`src/rtl/ddr_rd_arbiter.sv`:
```
// Two-master round-robin arbiter for the DDR slave read channel, one burst in flight at a time.
// Optional feature macro DDR_RD_ARB_STATS_EN adds saturating per-master completed-burst counters.
module ddr_rd_arbiter #(
  parameter int ID_WIDTH = 4
) (
  input  logic                clk,
  input  logic                rst,
  input  logic [ID_WIDTH-1:0] M0_RD_ADDR_ID,
  input  logic [31:0]         M0_RD_ADDR,
  input  logic [7:0]          M0_RD_ADDR_LEN,
  input  logic [1:0]          M0_RD_ADDR_BURST,
  input  logic                M0_RD_ADDR_VALID,
  output logic                M0_RD_ADDR_READY,
  output logic [ID_WIDTH-1:0] M0_RD_BACK_ID,
  output logic [31:0]         M0_RD_DATA,
  output logic [1:0]          M0_RD_DATA_RESP,
  output logic                M0_RD_DATA_LAST,
  output logic                M0_RD_DATA_VALID,
  input  logic                M0_RD_DATA_READY,
  input  logic [ID_WIDTH-1:0] M1_RD_ADDR_ID,
  input  logic [31:0]         M1_RD_ADDR,
  input  logic [7:0]          M1_RD_ADDR_LEN,
  input  logic [1:0]          M1_RD_ADDR_BURST,
  input  logic                M1_RD_ADDR_VALID,
  output logic                M1_RD_ADDR_READY,
  output logic [ID_WIDTH-1:0] M1_RD_BACK_ID,
  output logic [31:0]         M1_RD_DATA,
  output logic [1:0]          M1_RD_DATA_RESP,
  output logic                M1_RD_DATA_LAST,
  output logic                M1_RD_DATA_VALID,
  input  logic                M1_RD_DATA_READY,
  output logic [ID_WIDTH-1:0] S_RD_ADDR_ID,
  output logic [31:0]         S_RD_ADDR,
  output logic [7:0]          S_RD_ADDR_LEN,
  output logic [1:0]          S_RD_ADDR_BURST,
  output logic                S_RD_ADDR_VALID,
  input  logic                S_RD_ADDR_READY,
  input  logic [ID_WIDTH-1:0] S_RD_BACK_ID,
  input  logic [31:0]         S_RD_DATA,
  input  logic [1:0]          S_RD_DATA_RESP,
  input  logic                S_RD_DATA_LAST,
  input  logic                S_RD_DATA_VALID,
  output logic                S_RD_DATA_READY
`ifdef DDR_RD_ARB_STATS_EN
  ,
  output logic [15:0]         M0_BURST_CNT,
  output logic [15:0]         M1_BURST_CNT
`endif
);

  typedef enum logic [1:0] {IDLE = 2'd0, ADDR = 2'd1, DATA = 2'd2} state_t;

  state_t state_r, state_nxt;
  logic   gnt_r, gnt_nxt;
  logic   last_r, last_nxt;
  logic   g_avalid, g_dready, addr_hs, last_hs;

  assign g_avalid = gnt_r ? M1_RD_ADDR_VALID : M0_RD_ADDR_VALID;
  assign g_dready = gnt_r ? M1_RD_DATA_READY : M0_RD_DATA_READY;
  assign addr_hs  = (state_r == ADDR) && g_avalid && S_RD_ADDR_READY;
  assign last_hs  = (state_r == DATA) && S_RD_DATA_VALID && g_dready && S_RD_DATA_LAST;

  // State register; last_r=1 after reset so M0 wins the first tie.
  always_ff @(posedge clk) begin
    if (rst) begin
      state_r <= IDLE;
      gnt_r   <= 1'b0;
      last_r  <= 1'b1;
    end else begin
      state_r <= state_nxt;
      gnt_r   <= gnt_nxt;
      last_r  <= last_nxt;
    end
  end

  // Next-state logic: grant in IDLE, address handshake, then data until LAST.
  always_comb begin
    state_nxt = state_r;
    gnt_nxt   = gnt_r;
    last_nxt  = last_r;
    case (state_r)
      IDLE: begin
        if (M0_RD_ADDR_VALID && M1_RD_ADDR_VALID) begin
          gnt_nxt   = ~last_r;
          state_nxt = ADDR;
        end else if (M0_RD_ADDR_VALID || M1_RD_ADDR_VALID) begin
          gnt_nxt   = M1_RD_ADDR_VALID;
          state_nxt = ADDR;
        end else begin
          state_nxt = IDLE;
        end
      end
      ADDR: begin
        if (addr_hs) state_nxt = DATA;
        else         state_nxt = ADDR;
      end
      DATA: begin
        if (last_hs) begin
          state_nxt = IDLE;
          last_nxt  = gnt_r;
        end else begin
          state_nxt = DATA;
        end
      end
      default: state_nxt = IDLE;
    endcase
  end

  // Output routing: only the granted master is connected; everything else is driven 0.
  always_comb begin
    M0_RD_ADDR_READY = 1'b0;
    M1_RD_ADDR_READY = 1'b0;
    M0_RD_BACK_ID    = '0;
    M0_RD_DATA       = 32'd0;
    M0_RD_DATA_RESP  = 2'd0;
    M0_RD_DATA_LAST  = 1'b0;
    M0_RD_DATA_VALID = 1'b0;
    M1_RD_BACK_ID    = '0;
    M1_RD_DATA       = 32'd0;
    M1_RD_DATA_RESP  = 2'd0;
    M1_RD_DATA_LAST  = 1'b0;
    M1_RD_DATA_VALID = 1'b0;
    S_RD_ADDR_ID     = '0;
    S_RD_ADDR        = 32'd0;
    S_RD_ADDR_LEN    = 8'd0;
    S_RD_ADDR_BURST  = 2'd0;
    S_RD_ADDR_VALID  = 1'b0;
    S_RD_DATA_READY  = 1'b0;
    case (state_r)
      ADDR: begin
        S_RD_ADDR_ID    = gnt_r ? M1_RD_ADDR_ID    : M0_RD_ADDR_ID;
        S_RD_ADDR       = gnt_r ? M1_RD_ADDR       : M0_RD_ADDR;
        S_RD_ADDR_LEN   = gnt_r ? M1_RD_ADDR_LEN   : M0_RD_ADDR_LEN;
        S_RD_ADDR_BURST = gnt_r ? M1_RD_ADDR_BURST : M0_RD_ADDR_BURST;
        S_RD_ADDR_VALID = g_avalid;
        if (gnt_r) M1_RD_ADDR_READY = S_RD_ADDR_READY;
        else       M0_RD_ADDR_READY = S_RD_ADDR_READY;
      end
      DATA: begin
        S_RD_DATA_READY = g_dready;
        if (gnt_r) begin
          M1_RD_BACK_ID    = S_RD_BACK_ID;
          M1_RD_DATA       = S_RD_DATA;
          M1_RD_DATA_RESP  = S_RD_DATA_RESP;
          M1_RD_DATA_LAST  = S_RD_DATA_LAST;
          M1_RD_DATA_VALID = S_RD_DATA_VALID;
        end else begin
          M0_RD_BACK_ID    = S_RD_BACK_ID;
          M0_RD_DATA       = S_RD_DATA;
          M0_RD_DATA_RESP  = S_RD_DATA_RESP;
          M0_RD_DATA_LAST  = S_RD_DATA_LAST;
          M0_RD_DATA_VALID = S_RD_DATA_VALID;
        end
      end
      default: begin
        S_RD_DATA_READY = 1'b0;
      end
    endcase
  end

`ifdef DDR_RD_ARB_STATS_EN
  logic [15:0] m0_burst_cnt_r, m1_burst_cnt_r;

  // Completed-burst counters, saturating at all-ones.
  always_ff @(posedge clk) begin
    if (rst) begin
      m0_burst_cnt_r <= 16'd0;
      m1_burst_cnt_r <= 16'd0;
    end else if (last_hs) begin
      if (!gnt_r && (m0_burst_cnt_r != 16'hFFFF)) m0_burst_cnt_r <= m0_burst_cnt_r + 16'd1;
      if (gnt_r && (m1_burst_cnt_r != 16'hFFFF))  m1_burst_cnt_r <= m1_burst_cnt_r + 16'd1;
    end
  end

  assign M0_BURST_CNT = m0_burst_cnt_r;
  assign M1_BURST_CNT = m1_burst_cnt_r;
`endif

endmodule

```
`config.mk`:
```
export PLATFORM = asap7
export DESIGN_NAME = ddr_rd_arbiter
export DESIGN_NICKNAME = d
export VERILOG_FILES = /design/src/rtl/ddr_rd_arbiter.sv
export SDC_FILE = /design/constraint.sdc
export NUM_CORES = 1
export LEC_CHECK = 0
export CAP_MARGIN = 40
export CELL_PAD_IN_SITES_DETAIL_PLACEMENT = 0
export CELL_PAD_IN_SITES_GLOBAL_PLACEMENT = 1
export CORE_MARGIN = 1
export CORE_UTILIZATION = 42
export CORNER = TC
export DETAILED_ROUTE_END_ITERATION = 10
export DONT_BUFFER_PORTS = 1
export GPL_ROUTABILITY_DRIVEN = 0
export PLACE_DENSITY_LB_ADDON = 0.3
export SYNTH_ARGS = -nofsm -noshare
export SYNTH_HDL_FRONTEND = slang
export SYNTH_SLANG_ARGS = --single-unit
```
`constraint.sdc`:
```
# times in ps, capacitances in fF
create_clock -name clk -period 380 [get_ports clk]
set_clock_uncertainty 15 [all_clocks]
set_input_delay 76 -clock clk [delete_from_list [all_inputs] [get_ports clk]]
set_output_delay 76 -clock clk [all_outputs]
set_load 2 [all_outputs]
```
## After elaboration in Yosys (flattened, before gate mapping)

Index checks and enable logic that the tools add are counted.

| storage, ports and cells | value |
|---|---|
| bits in read-only memories | 0 |
| register bits | 4 |
| memory bits (writable) | 0 |
| memories kept | 0 |
| latch bits | 0 |
| bits of input ports | 139 |
| word-level logic and storage cells | 60 |

| cells by class | value |
|---|---|
| shifts and indexed selects | 0 |
| magnitude comparators | 0 |
| multiplexer cells | 43 |
| reductions and logical operators | 11 |
| divide/modulo/power cells | 0 |
| multipliers | 0 |
| add/sub/neg operators | 0 |
| bitwise gates (word level) | 1 |
| equality and inequality tests | 2 |

Operators with widths:

| cell | number |
|---|---|
| $mux 32 | 6 |
| $mux 4 | 6 |
| $mux 1 | 20 |
| $mux 2 | 8 |
| $mux 8 | 2 |
| $logic_and 1x1->1 | 6 |
| $pmux 2 s3 | 1 |
| $reduce_and 2->1 | 2 |
| $eq 2x1->1 const B | 1 |
| $eq 2x2->1 const B | 1 |
| $logic_not 2->1 | 1 |
| $reduce_bool 2->1 | 1 |
| $logic_or 1x1->1 | 1 |
| $not 1->1 | 1 |

## Depth between registers and ports, before layout

Gate-level depths: netlist (run 1).

| logic depth | value |
|---|---|
| depth in word-level cells | 6 |
| gate-level depth with buffers | 5 |
| mapped depth without buffers | 4 |

## Least setup slack after synthesis (run 1)

Ideal clock, no wire load.

| timing path | value |
|---|---|
| path kind | flip-flop to output port |
| start | register gnt_r |
| end | output S_RD_ADDR[0] |
| setup slack | 103.3 ps |
| arrival | 185.7 ps |
| buffers on the path | 2 |
| stages on the path, launching flop included | 6 |
| path through | DFFHQNx1 INVx2 BUFx3 BUFx3 AO21x1 AND2x2 |

| between the ends | value |
|---|---|
| word-level cells in the longest chain between the ends | 2 |

Ends and longest elaborated chain:

| what | RTL line | RTL |
|---|---|---|
| start: declaration | 54 | `logic gnt_r, gnt_nxt;` |
| start signal: assignment | 71 | `gnt_r <= gnt_nxt;` |
| $mux 32 | 132 | `S_RD_ADDR = gnt_r ? M1_RD_ADDR : M0_RD_ADDR;` |
| $mux 32 | 129 | `case (state_r)` |
| end: declaration | 33 | `output logic [31:0] S_RD_ADDR,` |

Every way passes these cells.

## Final worst setup path (run 1)

| timing path | value |
|---|---|
| start | register gnt_r |
| end | output M0_RD_DATA[23] |

| between the ends | value |
|---|---|
| word-level cells in the longest chain between the ends | 2 |

Ends and longest elaborated chain:

| what | RTL line | RTL |
|---|---|---|
| $mux 32 | 141 | `if (gnt_r) begin` |
| $mux 32 | 129 |  |
| end: declaration | 15 | `output logic [31:0] M0_RD_DATA,` |

Every way passes these cells.

==> flow_metrics.tcl, run 1 <==
set metrics [dict create \
    ctsHoldBuffers 0 \
    grt_overflow 0 \
    core_area_um2 57.97 \
    tightestPinTransition_ps 110.4 \
    m2_usage_pct 16.99 \
    cts_sinks 4 \
    antenna_cells 0 \
    area_growth_pct 0.9247 \
    clkTransAtPathRegs_ps 10 \
    ys_seq_area_share_pct 4.627 \
    synth_nets 414 \
    post-route-util_pct 43.89 \
    reg2regPathDepth 5 \
    fin_tns_setup_ps 0 \
    max_cap_violations 0 \
    leakage_uw 0.02659 \
    clkLatencyLatePin_ps 35 \
    final_common_cell "AND2x2" \
    vias_per_cell 7.443 \
    htree_levels 1 \
    final_hold_viol_count 0 \
    postCtsSetupBuffers 0 \
    dr_total_vias 2337 \
    fillCellCount 323 \
    initial_core_util_pct 43.49 \
    crit_path_end_kind "output pin" \
    synth_seq_cells 4 \
    min_path_type "in2reg" \
    post-synth-top-area-cell "AND2x2" \
    cts_buffers 3 \
    holdPathStages 1 \
    grtUsagem3_pct 13.62 \
    ios 269 \
    peakVddDrop_v 0.0007821 \
    start_kind "register" \
    die_y_um 9.747 \
    post_cts_resized 0 \
    use_m4_pct 10.21 \
    busiest_layer "M2" \
    synth_area_leaders "AND2x2 61%, AO21x1 17%, DFFHQNx1 4.6%, BUFx2 3.8%, BUFx3 3.1%" \
    crit_path_max_fanout 52 \
    synth_fa_ha_area_share_pct 0 \
    grt_pass1_vias 2294 \
    setup_viol 0 \
    crit_type "reg2out" \
    grt_pass1_wl_um 1178 \
    grtUsageTotal_pct 9.565 \
    yosys.area_share.simple_pct 67.67 \
    max_freq_mhz 2809 \
    synth_xor_xnor_area_share_pct 0 \
    synth_comb_area_leader "simple AND/OR/NAND/NOR gates" \
    cts_tree "built" \
    place_hpwl_um 714 \
    dp_cells 311 \
    std_cell_rows 28 \
    synth_top_area_share_pct 60.73 \
    first_pass_iters 3 \
    power.density_nw_per_um2 3988 \
    min_period_over_period_pct 93.69 \
    fin_cells 314 \
    syn_area_um2 25.21 \
    die_area_um2 95.00 \
    drc_errors 0 \
    drt_iter0_drc 67 \
    totalWireLength_um 822 \
    synth_compound_area_share_pct 19.20 \
    arrival_ps 265 \
    die_w_um 9.747 \
    status "finished clean" \
    layout_common_cells "175 x AND2x2, 48 x AO21x1, 6 x AND3x1" \
    io_buffers 0 \
    netlist_instances 275 \
    grt_max_degree 53 \
    finalMaxSlewViolations 0 \
    wl_per_cell_um 2.618 \
    cts-root-buf "BUFx2" \
    clockBufferDepth 2 \
    avgSynthCellArea_um2 0.09167 \
    required_ps 289 \
    synth.distinct_cells 22 \
    ant_nets 0 \
    fin_crit_ps 356.0 \
    slew_headroom_pct 65.51 \
    rsz0062_at_grt "false" \
    nNetsFinal 399 \
    drive_gt1_share_pct 73.64 \
    ys_warn_count 1 \
]
## synth_stat cells
| cell type | n |
|---|---|
| AOI221x1 | 1 |
| AO21x2 | 1 |
| AOI21x1 | 1 |
| AND4x1 | 2 |
| AND2x2 | 175 |
| AND3x1 | 6 |
| OR3x1 | 1 |
| BUFx3 | 9 |
| AND4x2 | 1 |
| NAND3x2 | 1 |
| AND2x4 | 1 |
| AO21x1 | 48 |
| NOR2x1 | 1 |
| BUFx6f | 1 |
| INVx1 | 2 |
| OAI21x1 | 1 |
| BUFx2 | 13 |
| AND3x4 | 1 |
| INVx2 | 3 |
| DFFHQNx1 | 4 |
| NAND2x1 | 1 |
| OA21x2 | 1 |
## path summary, 6_finish.rpt
kind | startpoint | end | slack [ps]
max | gnt_r | M0_RD_DATA[23] | 24
min | rst | state_r[1] | 23
max reg2reg | gnt_r | state_r[0] | 105
min reg2reg | last_r | last_r | 52
## layout make-up
| class | count | area, um2 | share of cell area (%) |
|---|---|---|---|
| timing repair buffer | 3 | 0.2624 | 1.032 |
| tap | 56 | 1.633 | 6.418 |
| sequential | 4 | 1.166 | 4.585 |
| multi-input combinational | 243 | 21.90 | 86.07 |
| inverter | 5 | 0.2624 | 1.032 |
| clock buffer | 3 | 0.2187 | 0.8596 |
## stage by stage
stage	total power [uW]	setup WS, ps	hold WS [ps]	cell area (um2)
2_1_floorplan	89.19	103.3	49.95	25.21
3_3_place_gp	89.20	62.79	52.74	25.22
3_5_place_dp	89.32	61.07	52.81	25.22
4_1_cts	102.2	22.81	22.47	25.44
5_1_grt	105.6	14.54	23.02	25.44
6_report	101.5	23.99	22.78	25.44
## power by group
part           internal, uW  switching [uW]  total (uW)
logic                  37.7            35.8        73.6
clock network          7.92            5.03        12.9
registers              13.7            1.27        15.0
## layer usage
layer,routed length (um),vias to the layer above
M7,0,-
M6,0,0
M5,119,0
M4,182,138
M3,276,337
M2,245,1030
M1,-,832
## flip-flops by register name (all words and copies together) (netlist names)
| register | cells |
|---|---|
| gnt_r | 1 |
| state_r | 2 |
| last_r | 1 |
## critical path, stage by stage (launching register included)
cell and delay, ps:
DFFHQNx1 56, BUFx3 60, AND3x4 69, AND2x2 37
## cell families (layout without fill, tap and decap cells)
family,after synthesis,after routing
buffers and inverters,28,11
AND/OR/NAND/NOR,190,190
flip-flops,4,4
AO/OA/AOI/OAI,53,53
Note: power is estimated with default switching activity, not from simulation.
==> run 2, diff against run 1 <==
--- a/config.mk
+++ b/config.mk
@@ -5,16 +5,17 @@
 export SDC_FILE = /design/constraint.sdc
 export NUM_CORES = 1
 export LEC_CHECK = 0
+export BUFFER_PORTS_ARGS = -buffer_cell BUFx2_ASAP7_75t_R
 export CAP_MARGIN = 40
 export CELL_PAD_IN_SITES_DETAIL_PLACEMENT = 0
 export CELL_PAD_IN_SITES_GLOBAL_PLACEMENT = 1
 export CORE_MARGIN = 1
-export CORE_UTILIZATION = 42
+export CORE_UTILIZATION = 22
 export CORNER = TC
 export DETAILED_ROUTE_END_ITERATION = 10
-export DONT_BUFFER_PORTS = 1
 export GPL_ROUTABILITY_DRIVEN = 0
 export PLACE_DENSITY_LB_ADDON = 0.3
+export SETUP_SLACK_MARGIN = 50.0
 export SYNTH_ARGS = -nofsm -noshare
 export SYNTH_HDL_FRONTEND = slang
 export SYNTH_SLANG_ARGS = --single-unit
==> run 2 against run 1 <==
Sequential share of layout area decreased by 2.3 points. Power increased by 74%. Count of clock-buffer cells in the layout unchanged. Via count increased by 50%. First-iteration DRC count decreased by 12%. Critical path type unchanged. Die area increased by 70%. Sequential power about the same. Utilization increased by 2.4 points. Setup slack improved by 17 ps.
==> flow_metrics.tcl, run 2 (synthesis gave the netlist of run 1 again) <==
set metrics [dict create \
    status "finished clean" \
    totalWireLength_um 1227 \
    fin_cells 630 \
    clockBufferDepth 2 \
    required_ps 289 \
    clkTransAtPathRegs_ps 10 \
    multi_input_area_um2 23.26 \
    setup_viol 0 \
    crit_type "reg2out" \
    fin_tns_setup_ps 0 \
    drt_iter0_drc 59 \
    cts_tree "built" \
    register_area_um2 1.196 \
    leakage_uw 0.06550 \
    antenna_cells 0 \
    min_path_type "in2reg" \
    grt_pass1_wl_um 1789 \
    area_growth_pct 105.9 \
    swShare_pct 34.66 \
    core_area_um2 112.0 \
    cts_sinks 4 \
    crit_path_end_kind "output pin" \
    start_kind "register" \
    slew_headroom_pct 85.15 \
    final_common_cell "BUFx2" \
    peakVddDrop_v 0.001728 \
    reg_top3 "state_r (2), gnt_r (1), last_r (1)" \
    p_comb_share_pct 81.0 \
    nNetsFinal 693 \
    max_freq_mhz 2946 \
    std_cell_rows 39 \
    wl_per_cell_um 1.948 \
    final_hold_viol_count 0 \
    place_hpwl_um 912.8 \
    die_w_um 12.70 \
    ios 269 \
    p_clk_share_pct 10.6 \
    drc_errors 0 \
    p_seq_share_pct 8.4 \
    cts-root-buf "BUFx4" \
    grt_pass1_vias 3514 \
    grtUsageTotal_pct 8.483 \
    cts_buffers 3 \
    min_period_over_period_pct 89.34 \
    fin_crit_ps 339.5 \
    finalMaxSlewViolations 0 \
    die_area_um2 161.4 \
    fillCellCount 626 \
    drive_gt1_share_pct 88.41 \
    largest_reg_flops 2 \
    ant_nets 0 \
    largest_register "state_r" \
    p_int_uw 115.5 \
    vias_per_cell 5.560 \
    io_buffers 268 \
    max_cap_violations 0 \
    crit_path_max_fanout 20 \
    die_y_um 12.70 \
    tightestPinTransition_ps 47.53 \
    power.density_nw_per_um2 3408 \
    arrival_ps 249 \
    rsz0062_at_grt "true" \
    grt_overflow 0 \
    layout_common_cells "252 x BUFx2, 164 x AND2x2, 47 x AO21x1" \
    clkLatencyLatePin_ps 44 \
    dr_total_vias 3503 \
    power_switching_uw 61.31 \
    first_pass_iters 4 \
    dp_cells 601 \
    initial_core_util_pct 22.50 \
    htree_levels 1 \
    grt_max_degree 51 \
]
run 2: cell count changes in the layout (fill, tap and decap cells not counted), moves of 8 or more:
cell     before  now
AND2x2      175  164
AND2x4        1   12
BUFx12f       0    8
BUFx2         3  252
BUFx3         3   13
BUFx6f        0   18
run 2: what timing repair did:
item,in CTS,in global routing
endpoints found under the setup margin,130,128
gates resized for setup,81,10
pin swaps,9,2
setup buffers,10,0
hold buffers,0,0
cloned,12,4
run 2: worst paths after layout:
check                           cells past startpoint  slack, ps    from             to
worst min register to register                      3         52  last_r         last_r
worst max register to register                      7        116   gnt_r     state_r[0]
worst min-delay path                                2         32     rst     state_r[1]
worst max-delay path                                5         40   gnt_r  M0_RD_DATA[3]
run 2: critical path: stages, from the launching register on:
cell	delay (ps)
DFFHQNx2	61
BUFx6f	31
BUFx12f	24
AND3x4	35
AND2x2	27
BUFx2	22
run 2: layer usage:
layer	track usage, %	vias to the layer above	wire, um
M2	15.96	1604	396
M7	0	-	0
M1	-	1425	-
M5	4.160	0	104
M4	6.592	130	217
M6	0	0	0
M3	15.43	344	508
run 2: area by class of cell:
type	instances	share of cell area [%]
Sequential cell	4	2.303
Clock buffer	3	0.5899
Timing Repair Buffer	294	47.36
Multi-Input combinational cell	246	44.80
Tap cell	78	4.382
Inverter	5	0.5618
run 2: metrics by stage:
stage	cell area, um2	setup slack (ps)	power (uW)	hold slack [ps]	util (%)
after floorplan	25.21	103.3	89.19	49.95	-
after global placement	45.46	62.43	134.5	52.88	40.58
after detailed placement	45.46	57.87	134.7	52.54	40.58
after CTS	51.25	40.70	176.7	31.27	45.75
after global routing	51.90	34.58	184.5	32.91	46.34
final	51.90	40.50	176.9	31.51	46.34
run 2: power by group through the flow:
stage | Clock [uW] | Combinational (uW) | Sequential, uW
floorplan | 0 | 73.8 | 15.3
CTS | 19.2 | 143 | 14.8
global route | 19.8 | 150 | 14.8
detailed placement | 0 | 119 | 15.3
finish | 18.8 | 143 | 14.8
global placement | 0 | 119 | 15.2
==> run 3, diff against run 2 <==
--- a/config.mk
+++ b/config.mk
@@ -14,6 +14,7 @@
 export CORNER = TC
 export DETAILED_ROUTE_END_ITERATION = 10
 export GPL_ROUTABILITY_DRIVEN = 0
+export MAX_ROUTING_LAYER = M5
 export PLACE_DENSITY_LB_ADDON = 0.3
 export SETUP_SLACK_MARGIN = 50.0
 export SYNTH_ARGS = -nofsm -noshare
==> run 3 against run 2 <==
Design area decreased by 3.5%. Count of clock-buffer cells in the layout did not move. Maximum frequency increased by 1.8%. Non-clock buffer count decreased by 6. First-iteration DRC count shrank 80%. Critical path type unchanged.
==> flow_metrics.tcl, run 3 (synthesis gave the netlist of run 1 again) <==
set metrics [dict create \
    status "finished clean" \
    r2r_start "gnt_r" \
    layout_common_cells "264 x BUFx2, 162 x AND2x2, 48 x AO21x1" \
    largest_reg_flops 2 \
    ant_nets 0 \
    cts_sinks 4 \
    crit_path_end_kind "output pin" \
    vias_per_cell 5.530 \
    arrival_ps 243 \
    antenna_cells 0 \
    finalMaxSlewViolations 0 \
    power.density_nw_per_um2 3343 \
    p_total_uw 167.5 \
    drc_errors 0 \
    clockBufferDepth 2 \
    clkTransAtPathRegs_ps 10 \
    min_period_over_period_pct 87.77 \
    peakVddDrop_v 0.001509 \
    first_pass_iters 3 \
    io_buffers 268 \
    area_growth_pct 98.73 \
    totalWireLength_um 1182 \
    max_cap_violations 0 \
    largest_register "state_r" \
    ios 269 \
    cts-root-buf "BUFx4" \
    grtUsageTotal_pct 10.53 \
    grt_pass1_vias 3478 \
    clkLatencyLatePin_ps 44 \
    grt_overflow 0 \
    dr_total_vias 3445 \
    crit_start "gnt_r" \
    htree_levels 1 \
    grt_max_degree 50 \
    slew_headroom_pct 86.30 \
    crit_type "reg2out" \
    drive_gt1_share_pct 87.89 \
    setup_viol 0 \
    crit_path_max_fanout 10 \
    final_hold_viol_count 0 \
    core_area_um2 112.0 \
    grt_pass1_wl_um 1692 \
    final_common_cell "BUFx2" \
    reg_top3 "state_r (2), gnt_r (1), last_r (1)" \
    cts_tree "built" \
    required_ps 289 \
    tightestPinTransition_ps 43.85 \
    min_path_type "in2reg" \
    die_w_um 12.70 \
    initial_core_util_pct 22.50 \
    nNetsFinal 686 \
    die_area_um2 161.4 \
    hp-start "rst" \
    place_hpwl_um 916.2 \
    leakage_uw 0.06153 \
    die_y_um 12.70 \
    fin_crit_ps 333.5 \
    wl_per_cell_um 1.897 \
    drt_iter0_drc 12 \
    cts_buffers 3 \
    max_freq_mhz 2998 \
    rsz0062_at_grt "true" \
    start_kind "register" \
    fillCellCount 599 \
    std_cell_rows 39 \
    fin_tns_setup_ps 0 \
]
run 3: cell types whose count changed in the layout (fill, tap and decap cells not counted), sizes merged:
cell / change
BUF: -6
AND3: -1
run 3: final cells by class:
cell class | instances | area (um2) | share of cell area, %
clock buffer | 3 | 0.3062 | 0.6112
inverter | 5 | 0.2916 | 0.5821
timing repair buffer | 288 | 22.86 | 45.63
multi-input combinational | 245 | 23.18 | 46.27
sequential | 4 | 1.181 | 2.357
tap | 78 | 2.274 | 4.540
run 3: critical path, stage by stage (launching register included):
cell,delay [ps]
DFFHQNx1,56
BUFx3,26
INVx4,12
AND3x4,34
BUFx6f,27
AND2x4,21
BUFx2,20
run 3: per-layer routing:
metal | up-vias | wire [um] | share of wire (%) | GRT usage, %
M5 | 0 | 122 | 10 | 5.219
M1 | 1409 | - | - | -
M2 | 1558 | 423 | 36 | 17.13
M6 | 0 | 0 | 0 | -
M7 | - | 0 | 0 | -
M3 | 334 | 451 | 38 | 12.95
M4 | 144 | 185 | 16 | 5.200
run 3: stage by stage:
stage / hold slack (ps) / instances / instance area [um2] / setup WS, ps / util (%)
2_1_floorplan: 49.95 / 275 / 25.21 / 103.3 / -
3_5_place_dp: 53.25 / 601 / 45.46 / 58.26 / 40.58
4_1_cts: 30.94 / 619 / 48.20 / 45.20 / 43.03
5_1_grt: 31.80 / 623 / 50.10 / 38.98 / 44.72
3_3_place_gp: 52.87 / 601 / 45.46 / 62.40 / 40.58
6_report: 31.06 / 623 / 50.10 / 46.46 / 44.72
run 3: repair_timing:
item | in CTS | in global routing
setup buffers | 9 | 1
cloned | 6 | 3
resized for setup | 27 | 32
pin swaps | 3 | 2
setup endpoints to repair | 130 | 129
hold buffers | 0 | 0
run 3: final timing paths:
| path | to | slack (ps) | cells past startpoint |
|---|---|---|---|
| hold / removal | state_r[1] | 31 | 2 |
| hold reg to reg | last_r | 53 | 3 |
| setup / recovery | M1_RD_DATA[19] | 46 | 6 |
| setup reg to reg | state_r[0] | 126 | 7 |
run 3: power by group:
group | leakage, uW | total, uW | internal, uW | switching, uW
clock network | 0.000358 | 19.1 | 14.0 | 5.06
logic | 0.0602 | 134 | 80.5 | 53.0
registers | 0.000938 | 14.9 | 13.8 | 1.12
